File: src/rtl/shift_pkg.sv
// Shared definitions for the shift pipeline: direction encodings and the
// width-generic fill mask used for arithmetic right shifts.
package shift_pkg;

  localparam logic DIR_LEFT  = 1'b0;
  localparam logic DIR_RIGHT = 1'b1;

  // Widest data path the fill-mask helper supports.
  localparam int unsigned FILL_MAX_W = 64;

  // Mask with the top 'amt' bits of a 'width'-bit field set, zero elsewhere
  // (including every bit at or above 'width'). Callers keep amt <= width.
  function automatic logic [FILL_MAX_W-1:0] fill_mask(input int unsigned width,
                                                      input int unsigned amt);
    logic [FILL_MAX_W-1:0] top_s;
    logic [FILL_MAX_W-1:0] field_s;
    top_s   = {FILL_MAX_W{1'b1}} << (width - amt);
    field_s = {FILL_MAX_W{1'b1}} >> (FILL_MAX_W - width);
    return top_s & field_s;
  endfunction

endpackage

File: src/rtl/shifter.sv
// Combinational logical shifter.
// Ports:
//   data   - operand
//   amount - shift distance, 0..WIDTH-1
//   dir    - DIR_LEFT or DIR_RIGHT
//   out    - logically shifted operand (zero fill)
module shifter
  import shift_pkg::*;
#(
  parameter int unsigned WIDTH = 8
) (
  input  logic [WIDTH-1:0]         data,
  input  logic [$clog2(WIDTH)-1:0] amount,
  input  logic                     dir,
  output logic [WIDTH-1:0]         out
);

  // Select shift direction.
  always_comb begin
    out = data;
    if (dir == DIR_LEFT) begin
      out = data << amount;
    end else begin
      out = data >> amount;
    end
  end

endmodule

File: src/rtl/shift_pipe.sv
// Two-stage, flow-controlled shift unit. Commands enter the input register
// (S1) over a valid/ready handshake; the shift result, with arithmetic fill
// and out-of-range handling, lands in the output register (S2), which holds
// steady under backpressure.
// Ports:
//   i_clk, i_rst              - clock, synchronous active-high reset
//   i_in_valid / o_in_ready   - command handshake
//   i_data, i_shamt, i_dir,
//   i_arith                   - command operand, amount, direction, sign fill
//   o_out_valid / i_out_ready - result handshake
//   o_result, o_ovf           - shifted value, amount was >= WIDTH
//   o_busy                    - any command in flight
module shift_pipe
  import shift_pkg::*;
#(
  parameter int unsigned WIDTH   = 8,
  parameter int unsigned SHAMT_W = $clog2(WIDTH) + 1
) (
  input  logic               i_clk,
  input  logic               i_rst,
  input  logic               i_in_valid,
  output logic               o_in_ready,
  input  logic [WIDTH-1:0]   i_data,
  input  logic [SHAMT_W-1:0] i_shamt,
  input  logic               i_dir,
  input  logic               i_arith,
  output logic               o_out_valid,
  input  logic               i_out_ready,
  output logic [WIDTH-1:0]   o_result,
  output logic               o_ovf,
  output logic               o_busy
);

  localparam logic [SHAMT_W-1:0] OVF_LIMIT = SHAMT_W'(WIDTH);

  logic               s1_valid_r;
  logic [WIDTH-1:0]   s1_data_r;
  logic [SHAMT_W-1:0] s1_shamt_r;
  logic               s1_dir_r;
  logic               s1_arith_r;

  logic               adv2_s;
  logic               adv1_s;
  logic               accept_s;
  logic [WIDTH-1:0]   shift_out_s;
  logic [WIDTH-1:0]   mask_s;
  logic               ovf_s;
  logic               sign_fill_s;
  logic [WIDTH-1:0]   result_s;

  // S2 can take a new value when empty or draining this cycle.
  assign adv2_s     = !o_out_valid || i_out_ready;
  assign adv1_s     = s1_valid_r && adv2_s;
  assign o_in_ready = !s1_valid_r || adv2_s;
  assign accept_s   = i_in_valid && o_in_ready;
  assign o_busy     = s1_valid_r || o_out_valid;

  shifter #(
    .WIDTH (WIDTH)
  ) u_shifter (
    .data   (s1_data_r),
    .amount (s1_shamt_r[SHAMT_W-2:0]),
    .dir    (s1_dir_r),
    .out    (shift_out_s)
  );

  assign ovf_s       = (s1_shamt_r >= OVF_LIMIT);
  assign sign_fill_s = (s1_dir_r == DIR_RIGHT) && s1_arith_r;
  // Only consulted when !ovf_s, so the amount never exceeds WIDTH.
  assign mask_s      = WIDTH'(fill_mask(WIDTH, 32'(s1_shamt_r)));

  // Final result: out-of-range clamp, then sign fill for negative operands.
  always_comb begin
    result_s = shift_out_s;
    if (ovf_s) begin
      if (sign_fill_s) begin
        result_s = {WIDTH{s1_data_r[WIDTH-1]}};
      end else begin
        result_s = {WIDTH{1'b0}};
      end
    end else if (sign_fill_s && s1_data_r[WIDTH-1]) begin
      result_s = shift_out_s | mask_s;
    end else begin
      result_s = shift_out_s;
    end
  end

  // S1: load on accept, empty when its command moves to S2, else hold.
  always_ff @(posedge i_clk) begin
    if (i_rst) begin
      s1_valid_r <= 1'b0;
      s1_data_r  <= {WIDTH{1'b0}};
      s1_shamt_r <= {SHAMT_W{1'b0}};
      s1_dir_r   <= 1'b0;
      s1_arith_r <= 1'b0;
    end else if (accept_s) begin
      s1_valid_r <= 1'b1;
      s1_data_r  <= i_data;
      s1_shamt_r <= i_shamt;
      s1_dir_r   <= i_dir;
      s1_arith_r <= i_arith;
    end else if (adv1_s) begin
      s1_valid_r <= 1'b0;
    end else begin
      s1_valid_r <= s1_valid_r;
    end
  end

  // S2: capture the result when S1 advances, clear once consumed, else hold.
  always_ff @(posedge i_clk) begin
    if (i_rst) begin
      o_out_valid <= 1'b0;
      o_result    <= {WIDTH{1'b0}};
      o_ovf       <= 1'b0;
    end else if (adv1_s) begin
      o_out_valid <= 1'b1;
      o_result    <= result_s;
      o_ovf       <= ovf_s;
    end else if (o_out_valid && i_out_ready) begin
      o_out_valid <= 1'b0;
    end else begin
      o_out_valid <= o_out_valid;
    end
  end

endmodule
File: config.mk
export PLATFORM = asap7
export DESIGN_NAME = shift_pipe
export DESIGN_NICKNAME = d
export VERILOG_FILES = /design/src/rtl/shift_pkg.sv /design/src/rtl/shifter.sv /design/src/rtl/shift_pipe.sv
export SDC_FILE = /design/constraint.sdc
export NUM_CORES = 1
export LEC_CHECK = 0
export BUFFER_PORTS_ARGS = -buffer_cell BUFx2_ASAP7_75t_R
export CAP_MARGIN = 15
export CORE_UTILIZATION = 55
export CORNER = TC
export CTS_BUF_LIST = BUFx8_ASAP7_75t_R
export CTS_CLUSTER_DIAMETER = 20
export DETAILED_ROUTE_END_ITERATION = 10
export PLACE_DENSITY = 0.85
export SYNTH_ARGS = -nofsm -noshare
export SYNTH_HDL_FRONTEND = slang
export SYNTH_SLANG_ARGS = --single-unit
File: constraint.sdc
# times in ps, capacitances in fF
create_clock -name i_clk -period 301 [get_ports i_clk]
set_clock_uncertainty 10 [all_clocks]
set_input_delay 15.05 -clock i_clk [delete_from_list [all_inputs] [get_ports i_clk]]
set_output_delay 15.05 -clock i_clk [all_outputs]
set_load 1 [all_outputs]
# Yosys cells after proc, flatten, opt, wreduce, memory -nomap -nowiden
# Cells that the tools add are included.
[totals]
inputBits = 18
word_cells = 34
register_bits = 25
[classes]
add_sub_neg = 1
reduce_logical = 12
bitwise = 1
shifts = 3
n_lt_le_gt_ge = 1
n_mux = 8
[ops]
columns = ["cell", "count"]
rows = [
  ["left shift 64 x 32 -> 8 bit, first input constant", 1],
  ["2-to-1 mux 8 bit", 4],
  ["bitwise OR 8 bit", 1],
  ["left shift 8 x 3 -> 8 bit", 1],
  ["right shift 8 x 3 -> 8 bit", 1],
  ["logical AND 1 bit", 5],
  ["subtractor 4 x 4 -> 5 bit, first input constant", 1],
  ["greater-or-equal comparator 4 bit, second input constant", 1],
  ["2-to-1 mux 1 bit", 4],
  ["nonzero test 2 bit", 2],
  ["logical OR 1 bit", 3],
  ["logical NOT 1 bit", 2],
]

# Depth between registers and ports, before layout
# Gate-level depths: netlist of the first run.
[logic_depth]
ltp_word = 5
ltp_mapped = 8
ltp_nobuf = 6

# By module
# A second synthesis of the first run with hierarchy kept.
[hier_totals]
cells_unflattened = 220
area_unflattened_um2 = 25.807
[by_module_without_submodules]
columns = ["module", "area_per_inst_um2", "n_inst", "seq_area_each_um2", "cells_per_inst"]
rows = [
  ["shift_pipe", 16.942, 1, 7.290, 130],
  ["shifter", 8.865, 1, 0.000, 90],
]

# Worst setup path after synthesis of the first run
# OpenSTA, ideal clock, no wires.
[synth_path]
kind = "flip-flop to flip-flop"
start = "reg s1_shamt_r[1]"
end = "reg o_result[4]"
setup_time_ps = 20.1
required_ps = 270.9
path_slack_ps = 45.4
t_arrival_ps = 225.5
path_stages_with_launch = 9
path_buffers = 2
cell_sequence = "DFFHQNx1 BUFx12f BUFx12f NOR2x2 AO21x1 AOI21x1 OA33x2 OA211x2 OAI22x1"
[synth_between]
elab_chain_cells = 5
[synth_rtl]
columns = ["element", "line", "text"]
rows = [
  ["start: declaration", "shift_pipe.sv:38", "logic [SHAMT_W-1:0] s1_shamt_r;"],
  ["start signal: assignment", "shift_pipe.sv:93", "s1_shamt_r <= {SHAMT_W{1'b0}};"],
  ["start signal: assignment", "shift_pipe.sv:99", "s1_shamt_r <= i_shamt;"],
  ["subtractor 4 x 4 -> 5 bit, or another cell as far along", "shift_pkg.sv:17", "top_s = {FILL_MAX_W{1'b1}} << (width - amt);"],
  ["left shift 64 x 32 -> 8 bit / 2-to-1 mux 8 bit (equally long branches)", "shift_pkg.sv:17, shifter.sv:21", ""],
  ["bitwise OR 8 bit", "shift_pipe.sv:82", "result_s = shift_out_s | mask_s;"],
  ["2-to-1 mux 8 bit", "shift_pipe.sv:81", "end else if (sign_fill_s && s1_data_r[WIDTH-1]) begin"],
  ["2-to-1 mux 8 bit *", "shift_pipe.sv:75", "if (ovf_s) begin"],
  ["end signal: assignment", "shift_pipe.sv:113", "o_result <= {WIDTH{1'b0}};"],
  ["end signal: assignment", "shift_pipe.sv:117", "o_result <= result_s;"],
  ["end: declaration", "shift_pipe.sv:29", "output logic [WIDTH-1:0] o_result,"],
]
# Mark *: on every way between the ends. The rest lies on a longest branch, timed or not.
# A chain may end at the register's enable or synchronous reset.

# Worst setup path in the final report of the first run
[layout_path]
start = "reg s1_shamt_r[0]"
end = "reg o_result[3]"
# The elaborated chain is that of the path after synthesis.

==> flow_metrics.env, run 1 <==
export IMPL_status="complete, no violations"
export IMPL_drtPass1Iterations=3
export IMPL_wire_per_inst_um=1.528
export IMPL_wirelength_um=469
export IMPL_worst_path_max_delay_cell="DFFHQNx1"
export IMPL_cts_repair_resized=0
export IMPL_vias=2063
export IMPL_synth_xor_area_share_pct=0.6708
export IMPL_syn_area_per_cell_um2=0.1202
export IMPL_ir_drop_uv=2440
export IMPL_synth_comb_area_leader="compound AO/OA/AOI/OAI gates"
export IMPL_async_flop_share_pct=0
export IMPL_synthCells=217
export IMPL_finalCritPeriodShare_pct=89.67
export IMPL_syn_nets=235
export IMPL_synth_compound_area_share_pct=39.69
export IMPL_grt_max_degree=28
export IMPL_holdWs_ps=3.476
export IMPL_clockBufferDepth=2
export IMPL_setup_viol=0
export IMPL_grt_pass1_wl_um=809
export IMPL_drtIter0Drc=102
export IMPL_rsz0062_at_grt="no"
export IMPL_drc=0
export IMPL_ys_types=30
export IMPL_root_buffer="BUFx8"
export IMPL_hold_path_class="in2reg"
export IMPL_cts_hold_buf=17
export IMPL_grt_use_total_pct=7.806
export IMPL_p_per_area_nw_per_um2=8802
export IMPL_post_cts_setup_buffer_count=0
export IMPL_syn_area_um2=26.08
export IMPL_cp_data_arrival_time_ps=293
export IMPL_grt_ovfl_total=0
export IMPL_post_route_util_pct=65.26
export IMPL_port_buffers=29
export IMPL_drive_above_1_share_pct=47.47
export IMPL_mostFrequentLayoutCells="BUFx2, OA211x2, AO21x1, DFFHQNx1, INVx1"
export IMPL_grt_pass1_vias=1867
export IMPL_core_um2=46.29
export IMPL_insertion_delay_ps=47
export IMPL_dpl_cell_count=286
export IMPL_synthAdderAreaFrac_pct=0
export IMPL_htreeDepth=1
export IMPL_setup_tns_ps=0
export IMPL_rows=25
export IMPL_start_util_pct=56.35
export IMPL_num_antenna_cells=0
export IMPL_fp_dieArea_um2=78.96
export IMPL_fp_dieH_um=8.886
export IMPL_crit_fanout=10
export IMPL_final_max_slew_violation_count=0
export IMPL_final_common_cell="BUFx2"
export IMPL_crit_path_max_incr_delay_ps=62
export IMPL_cp_end_kind="flip-flop"
export IMPL_instances_no_fill=307
export IMPL_yosys_warnings=1
export IMPL_finalCriticalPeriod_ps=269.9
export IMPL_fin_nets=276
export IMPL_io_pins=30
export IMPL_hpwl_um=358.2
export IMPL_fillers=245
export IMPL_gp_routability_congestion=0.5246
export IMPL_relSlewSlack_pct=59.59
export IMPL_total_leakage_power_nw=26.12
export IMPL_worst_pin_slew_ps=129.3
export IMPL_worstPathRequired_ps=324
export IMPL_drtAntennaViolNets=0
export IMPL_ys_flop_type="DFFHQNx1"
export IMPL_synth_simple_area_share_pct=19.96
export IMPL_fp_dieW_um=8.886
export IMPL_crit_type="reg2reg"
export IMPL_clock_sinks=25
export IMPL_synth_seq_area_share_pct=27.95
export IMPL_cts_buffers=3
export IMPL_path_clk_slew_ps=19
export IMPL_syn_to_final_growth_pct=15.82
export IMPL_cp_start_kind="flip-flop"
export IMPL_fmax_ghz=3.705
export IMPL_tritoncts="built"
export IMPL_vias_per_cell=6.720
export IMPL_synth_seq_cells=25
export IMPL_cap_violations=0
export IMPL_cp_cell_sequence="BUFx3 -> AND3x1 -> XNOR2x1 -> OR2x2 -> AO21x1 -> OA211x2 -> OAI22x1"
export IMPL_finalHoldViolCount=0
[through the flow]
stage,total power [mW],instance area (µm²),setup WS [ps]
2_1_floorplan,0.1888,26.08,45.40
3_3_place_gp,0.1961,28.36,33.17
3_5_place_dp,0.1963,28.36,31.20
4_1_cts,0.2656,30.21,33.22
5_1_grt,0.2734,30.21,26.37
6_report,0.2659,30.21,31.11
[worst paths after layout]
check	startpoint	endpoint	slack (ps)	depth (start not counted)
max	s1_shamt_r[0]	o_result[3]	31	7
min reg2reg	o_result[0]	o_result[0]	52	1
max reg2reg	s1_shamt_r[0]	o_result[3]	31	7
min	i_rst	s1_valid_r	3	3
[per-layer routing]
metal  global-route usage (%)  vias up  wire length [µm]
M6                          0        0                 0
M5                      2.049        0                12
M3                      14.53      130               215
M1                          -      851                 -
M7                          0        -                 0
M4                      3.383       15                56
M2                      18.09     1067               184
[critical path, delay by kind of cell, from the launching register on]
kind / cells / cell delay [ps]
AOI/OAI and AO/OA: 3 / 71
xor gates and xnor gates: 1 / 15
DFF: 1 / 62
buffers and inverters: 1 / 32
and+or+nand+nor: 2 / 65
[registers in the layout, summed over array words and instances, names as in the netlist]
name and cells:
o_out_valid 1, o_ovf 1, o_result 8, s1_arith_r 1, s1_data_r 8, s1_dir_r 1
s1_shamt_r 4, s1_valid_r 1
[final cells by class]
class,instances,area (µm²),area share [%]
multi-input combinational,151,15.73,52.08
sequential,25,7.290,24.13
timing repair buffer,53,4.024,13.32
tap,50,1.458,4.826
inverter,24,1.094,3.620
clock buffer,3,0.5249,1.737
clock inverter,1,0.08748,0.2896
[cells by family (layout without fill, tap and decap cells)]
logic type                Yosys count  count (layout)
AOI/OAI and AO/OA                  92              92
and+or+nand+nor                    58              58
buffers and inverters              41              81
DFF                                25              25
xor gates and xnor gates            1               1
[cell usage after synthesis, types with 4 or more instances]
cell type,number,area share (%)
AND2x2,9,3.0
AND3x1,4,1.3
AO21x1,25,8.4
AOI211x1,4,2.7
BUFx2,9,2.5
DFFHQNx1,25,28
INVx1,22,3.7
NAND2x1,16,5.4
NOR2x1,7,2.3
OA211x2,28,13
OA21x2,16,6.3
OAI21x1,4,1.8
OAI22x1,6,3.4
OR2x2,8,2.7
OR3x1,8,2.7
[report_power, final]
group	total [mW]	internal, mW	switching, mW	leakage (nW)
Clock	0.0692	0.0358	0.0335	0.819
Combinational	0.0839	0.0438	0.0401	19.7
Sequential	0.113	0.106	0.00715	5.63
Total	0.266	0.185	0.0807	26.1
No activity file was read; power rests on OpenSTA's default activity.
==> run 2, diff against run 1 <==
--- a/config.mk
+++ b/config.mk
@@ -7,12 +7,12 @@
 export LEC_CHECK = 0
 export BUFFER_PORTS_ARGS = -buffer_cell BUFx2_ASAP7_75t_R
 export CAP_MARGIN = 15
-export CORE_UTILIZATION = 55
+export CORE_UTILIZATION = 59
 export CORNER = TC
 export CTS_BUF_LIST = BUFx8_ASAP7_75t_R
 export CTS_CLUSTER_DIAMETER = 20
 export DETAILED_ROUTE_END_ITERATION = 10
-export PLACE_DENSITY = 0.85
+export PLACE_DENSITY = 0.89
 export SYNTH_ARGS = -nofsm -noshare
 export SYNTH_HDL_FRONTEND = slang
 export SYNTH_SLANG_ARGS = --single-unit
==> run 2 against run 1 <==
Net effect: clock power grew 3.3%; sequential power is essentially flat; first-iteration DRC count shrank 70%; setup slack worse by 7.4 ps; die area is 5.3% lower; sequential share of layout area about the same.
==> flow_metrics.env, run 2 (same netlist as run 1, synthesis figures left out) <==
export IMPL_reg2reg_setup_slack_ps=24
export IMPL_relSlewSlack_pct=59.59
export IMPL_finalCriticalPeriod_ps=277.3
export IMPL_wire_per_inst_um=1.685
export IMPL_finalCritPeriodShare_pct=92.11
export IMPL_wl_m4_um=52
export IMPL_min_to="o_result[4]"
export IMPL_vias=2102
export IMPL_syn_to_final_growth_pct=15.93
export IMPL_holdWs_ps=3.171
export IMPL_final_area_um2=30.24
export IMPL_drive_above_1_share_pct=47.47
export IMPL_clock_sinks=25
export IMPL_cp_start_kind="flip-flop"
export IMPL_drc=0
export IMPL_dr_wl_m3_um=260
export IMPL_path_clk_slew_ps=20
export IMPL_fillers=201
export IMPL_drtAntennaViolNets=0
export IMPL_worst_pin_slew_ps=129.3
export IMPL_final_common_cell="BUFx2"
export IMPL_total_leakage_power_nw=26.32
export IMPL_r2r_end="o_result[3]"
export IMPL_port_buffers=29
export IMPL_total_power_mw=0.2695
export IMPL_worstPathRequired_ps=332
export IMPL_mostFrequentLayoutCells="BUFx2, OA211x2, AO21x1, DFFHQNx1, INVx1"
export IMPL_finalHoldViolCount=0
export IMPL_cts_buffers=3
export IMPL_io_pins=30
export IMPL_ir_drop_uv=2373
export IMPL_num_antenna_cells=0
export IMPL_hold_path_class="in2reg"
export IMPL_m2Wirelength_um=190
export IMPL_min_path_cells=3
export IMPL_insertion_delay_ps=48
export IMPL_grt_use_total_pct=8.802
export IMPL_post_route_util_pct=70.83
export IMPL_core_um2=42.69
export IMPL_drtIter0Drc=31
export IMPL_rr_startpoint="s1_shamt_r[0]"
export IMPL_wirelength_um=514
export IMPL_gp_routability_congestion=0.5187
export IMPL_setup_viol=0
export IMPL_clockBufferDepth=2
export IMPL_grt_ovfl_total=0
export IMPL_seq_area_um2=7.290
export IMPL_rsz0062_at_grt="no"
export IMPL_crit_type="reg2reg"
export IMPL_fp_dieW_um=8.649
export IMPL_cp_data_arrival_time_ps=308
export IMPL_fp_dieArea_um2=74.81
export IMPL_status="complete, no violations"
export IMPL_final_max_slew_violation_count=0
export IMPL_rr_worst_depth=7
export IMPL_min_from="i_rst"
export IMPL_vias_per_cell=6.892
export IMPL_rows=24
export IMPL_fp_dieH_um=8.649
export IMPL_placed_area_um2=28.36
export IMPL_top_regs="o_result: 8 flops, s1_data_r: 8 flops, s1_shamt_r: 4 flops"
export IMPL_cap_violations=0
export IMPL_tritoncts="built"
export IMPL_htreeDepth=1
export IMPL_root_buffer="BUFx8"
export IMPL_drtPass1Iterations=3
export IMPL_multi_input_area_um2=15.73
export IMPL_fmax_ghz=3.607
export IMPL_p_per_area_nw_per_um2=8914
export IMPL_fin_nets=276
export IMPL_hpwl_um=386.7
export IMPL_start_util_pct=61.10
export IMPL_grt_max_degree=28
export IMPL_setup_tns_ps=0
export IMPL_cp_end_kind="flip-flop"
export IMPL_grt_pass1_wl_um=874
export IMPL_grt_pass1_vias=1946
export IMPL_crit_fanout=17
==> run 2: per-layer routing <==
metal / global-route usage (%) / part of all wire [%] / vias up
M1: - / - / 851
M2: 19.56 / 37 / 1114
M3: 17.74 / 51 / 123
M4: 3.157 / 10 / 14
M5: 2.052 / 1.9 / 0
M6: 0 / 0 / 0
M7: 0 / 0 / -
==> run 2: what timing repair did <==
item,4_1_cts,5_1_grt
hold endpoints to repair,23,0
setup buffers,0,0
gates resized for setup,0,0
hold buffers,17,0
==> run 2: critical path: stages (launching register included) <==
cell      delay [ps]
DFFHQNx1          82
BUFx6f            38
NAND2x1           15
OA211x2           40
OR3x1             32
OAI21x1           10
OA211x2           31
OAI22x1           11
==> run 2: cell type report <==
| cell class | count | share of cell area [%] |
|---|---|---|
| inverter | 24 | 3.616 |
| multi-input combinational | 151 | 52.03 |
| timing repair buffer | 53 | 13.50 |
| clock inverter | 1 | 0.3857 |
| clock buffer | 3 | 1.736 |
| sequential | 25 | 24.11 |
| tap | 48 | 4.629 |
==> run 2: power by group <==
part | switching [mW] | internal, mW | total (mW)
clock | 0.0348 | 0.0367 | 0.0715
combinational | 0.0407 | 0.0441 | 0.0848
sequential | 0.00773 | 0.106 | 0.113
total | 0.0833 | 0.186 | 0.270
==> run 2: how the worst max path moves through the flow <==
stage / from / endpoint / slack (ps) / cells past startpoint
after floorplan: s1_shamt_r[1] / o_result[4] / 45 / 8
after global placement: s1_shamt_r[0] / o_result[7] / 28 / 7
after detailed placement: s1_shamt_r[0] / o_result[7] / 26 / 7
after CTS: s1_shamt_r[0] / o_result[3] / 26 / 7
after global routing: s1_shamt_r[0] / o_result[3] / 19 / 7
final: s1_shamt_r[0] / o_result[3] / 24 / 7
==> run 2: stage by stage <==
step	worst slack (ps)	std cells
3_5_place_dp	26.42	284
4_1_cts	26.20	305
6_report	23.74	305
3_3_place_gp	28.32	284
5_1_grt	18.50	305
2_1_floorplan	45.40	217
==> run 3, diff against run 2 <==
--- a/config.mk
+++ b/config.mk
@@ -15,4 +15,6 @@
 export PLACE_DENSITY = 0.89
 export SYNTH_ARGS = -nofsm -noshare
 export SYNTH_HDL_FRONTEND = slang
+export SYNTH_HIERARCHICAL = 1
+export SYNTH_MINIMUM_KEEP_SIZE = 0
 export SYNTH_SLANG_ARGS = --single-unit
==> run 3 against run 2 <==
Net effect: the run now ends with hold timing, setup timing unresolved; combinational power increased by 7.8%; critical path type unchanged; register-to-register slack worse by 32 ps; via count increased by 13%; die area decreased by 0.83%; global-route usage is 0.56 points higher; core utilization up 5.2 points; non-clock buffer count rose by 20; design area increased by 6.5%.
==> flow_metrics.env, run 3 <==
export IMPL_synth_compound_area_share_pct=34.63
export IMPL_core_um2=42.34
export IMPL_grt_pass1_wl_um=917
export IMPL_fillers=186
export IMPL_synth_commonest_cells="AO21x1, INVx1, DFFHQNx1, OA211x2, AND3x1"
export IMPL_wl_m4_um=68
export IMPL_final_max_slew_violation_count=0
export IMPL_drtIter0Drc=47
export IMPL_wirelength_um=569
export IMPL_crit_fanout=6
export IMPL_setup_viol=1
export IMPL_clockBufferDepth=2
export IMPL_num_antenna_cells=0
export IMPL_rr_worst_depth=9
export IMPL_ys_types=28
export IMPL_total_leakage_power_nw=29.41
export IMPL_drtPass1Iterations=4
export IMPL_finalCriticalPeriod_ps=309.7
export IMPL_rsz0062_at_grt="yes"
export IMPL_fmax_ghz=3.229
export IMPL_rows=24
export IMPL_worst_pin_slew_ps=92.12
export IMPL_hpwl_um=415.6
export IMPL_finalCritPeriodShare_pct=102.9
export IMPL_io_pins=30
export IMPL_ys_flop_type="DFFHQNx1"
export IMPL_instances_no_fill=331
export IMPL_yosysMostFrequentCell="AO21x1"
export IMPL_path_clk_slew_ps=21
export IMPL_wire_per_inst_um=1.719
export IMPL_htreeDepth=1
export IMPL_ir_drop_uv=3221
export IMPL_grt_use_total_pct=9.364
export IMPL_syn_nets=238
export IMPL_hold_path_class="in2reg"
export IMPL_synth_xor_area_share_pct=0
export IMPL_yosys_warnings=33
export IMPL_mostFrequentLayoutCells="BUFx2, AO21x1, INVx1"
export IMPL_dpl_cell_count=309
export IMPL_fp_dieH_um=8.613
export IMPL_crit_type="reg2reg"
export IMPL_fp_dieArea_um2=74.18
export IMPL_yosysTopAreaCell="DFFHQNx1"
export IMPL_vias_per_cell=7.169
export IMPL_syn_area_um2=25.81
export IMPL_async_flop_share_pct=0
export IMPL_syn_to_final_growth_pct=24.80
export IMPL_final_area_um2=32.21
export IMPL_syn_area_per_cell_um2=0.1173
export IMPL_finalHoldViolCount=1
export IMPL_vias=2373
export IMPL_synth_comb_area_leader="compound AO/OA/AOI/OAI gates"
export IMPL_startpoint="s1_shamt_r[1]"
export IMPL_cp_end_kind="flip-flop"
export IMPL_drtAntennaViolNets=0
export IMPL_drive_above_1_share_pct=46.64
export IMPL_cp_data_arrival_time_ps=344
export IMPL_cp_start_kind="flip-flop"
export IMPL_cts_buffers=3
export IMPL_p_per_area_nw_per_um2=8490
export IMPL_holdWs_ps=-0.003518
export IMPL_synth_simple_area_share_pct=25.59
export IMPL_worstPathRequired_ps=336
export IMPL_min_path_cells=3
export IMPL_gp_routability_congestion=0.5050
export IMPL_tritoncts="built"
export IMPL_dr_wl_m3_um=291
export IMPL_synth_seq_cells=25
export IMPL_insertion_delay_ps=48
export IMPL_fin_nets=302
export IMPL_min_from="i_in_valid"
export IMPL_clock_sinks=25
export IMPL_m2Wirelength_um=189
export IMPL_final_common_cell="BUFx2"
export IMPL_violations="hold timing, setup timing"
export IMPL_start_util_pct=60.95
export IMPL_seq_area_um2=7.290
export IMPL_rr_startpoint="s1_shamt_r[1]"
export IMPL_synthAdderAreaFrac_pct=0
export IMPL_synth_seq_area_share_pct=28.25
export IMPL_layout_setup_ws_ps=-8.666
export IMPL_drc=0
export IMPL_synthCells=220
export IMPL_cap_violations=0
export IMPL_status="finished with violations"
export IMPL_top_regs="o_result: 8 flops, s1_data_r: 8 flops, s1_shamt_r: 4 flops"
export IMPL_grt_pass1_vias=2092
export IMPL_root_buffer="BUFx8"
export IMPL_grt_max_degree=18
export IMPL_placed_area_um2=30.17
export IMPL_relSlewSlack_pct=71.21
export IMPL_port_buffers=29
export IMPL_synthTopCellsByArea="DFFHQNx1, AO21x1, OA211x2, AND3x1, AND2x2"
export IMPL_synth_top_area_share_pct=28.25
export IMPL_multi_input_area_um2=15.54
export IMPL_setup_tns_ps=-8.666
export IMPL_fp_dieW_um=8.613
export IMPL_grt_ovfl_total=0
[run 3: path summary, 6_finish.rpt]
check                              endpoint  slack [ps]
worst max-delay path            o_result[5]          -9
worst min-delay path             s1_valid_r      -0.004
worst max register to register  o_result[5]          -9
worst min register to register  o_result[7]          49
[run 3: cells by family after synthesis]
| group | count (synthesis) |
|---|---|
| buffers and inverters | 45 |
| AO/OA/AOI/OAI | 78 |
| AND/OR/NAND/NOR | 72 |
| flip-flops | 25 |
[run 3: worst max-delay path: stages, from the launching register on]
cell and delay [ps]:
DFFHQNx1 61, INVx2 20, AO21x1 29, AO21x1 23
OA211x2 37, OR4x1 39, NAND2x1 13, AO32x1 28
NAND2x1 9, OA211x2 35
[run 3: final cells by class]
type	count	share of cell area, %
inverter	31	4.527
timing repair buffer	73	18.24
tap	48	4.346
clock buffer	3	1.630
sequential	25	22.63
multi-input combinational	150	48.26
clock inverter	1	0.3622
[run 3: what timing repair did]
item	in CTS	in global routing
hold endpoints to repair	23	0
gates resized for setup	2	2
setup buffers	0	0
hold buffers	18	0
endpoints found under the setup margin	5	3
[run 3: routing by layer]
metal	track usage [%]	part of all wire, %
M2	20.61	33
M3	19.32	51
M4	2.194	12
M5	3.046	3.3
M6	0	0
M7	0	0
[run 3: metrics by stage]
stage,setup WS [ps],utilization (%),power (mW)
after floorplan,-25.48,-,0.1794
after global placement,-6.618,71.25,0.1983
after detailed placement,-10.22,71.25,0.1995
after CTS,-4.923,75.93,0.2720
after global routing,-12.77,76.07,0.2798
final,-8.666,76.07,0.2734
[run 3: power breakdown]
part	total, mW	internal [mW]	leakage, nW	switching, mW
Combinational	0.0914	0.0473	22.9	0.0441
Sequential	0.110	0.106	5.65	0.00418
Clock	0.0720	0.0367	0.870	0.0354
Total	0.273	0.190	29.4	0.0836
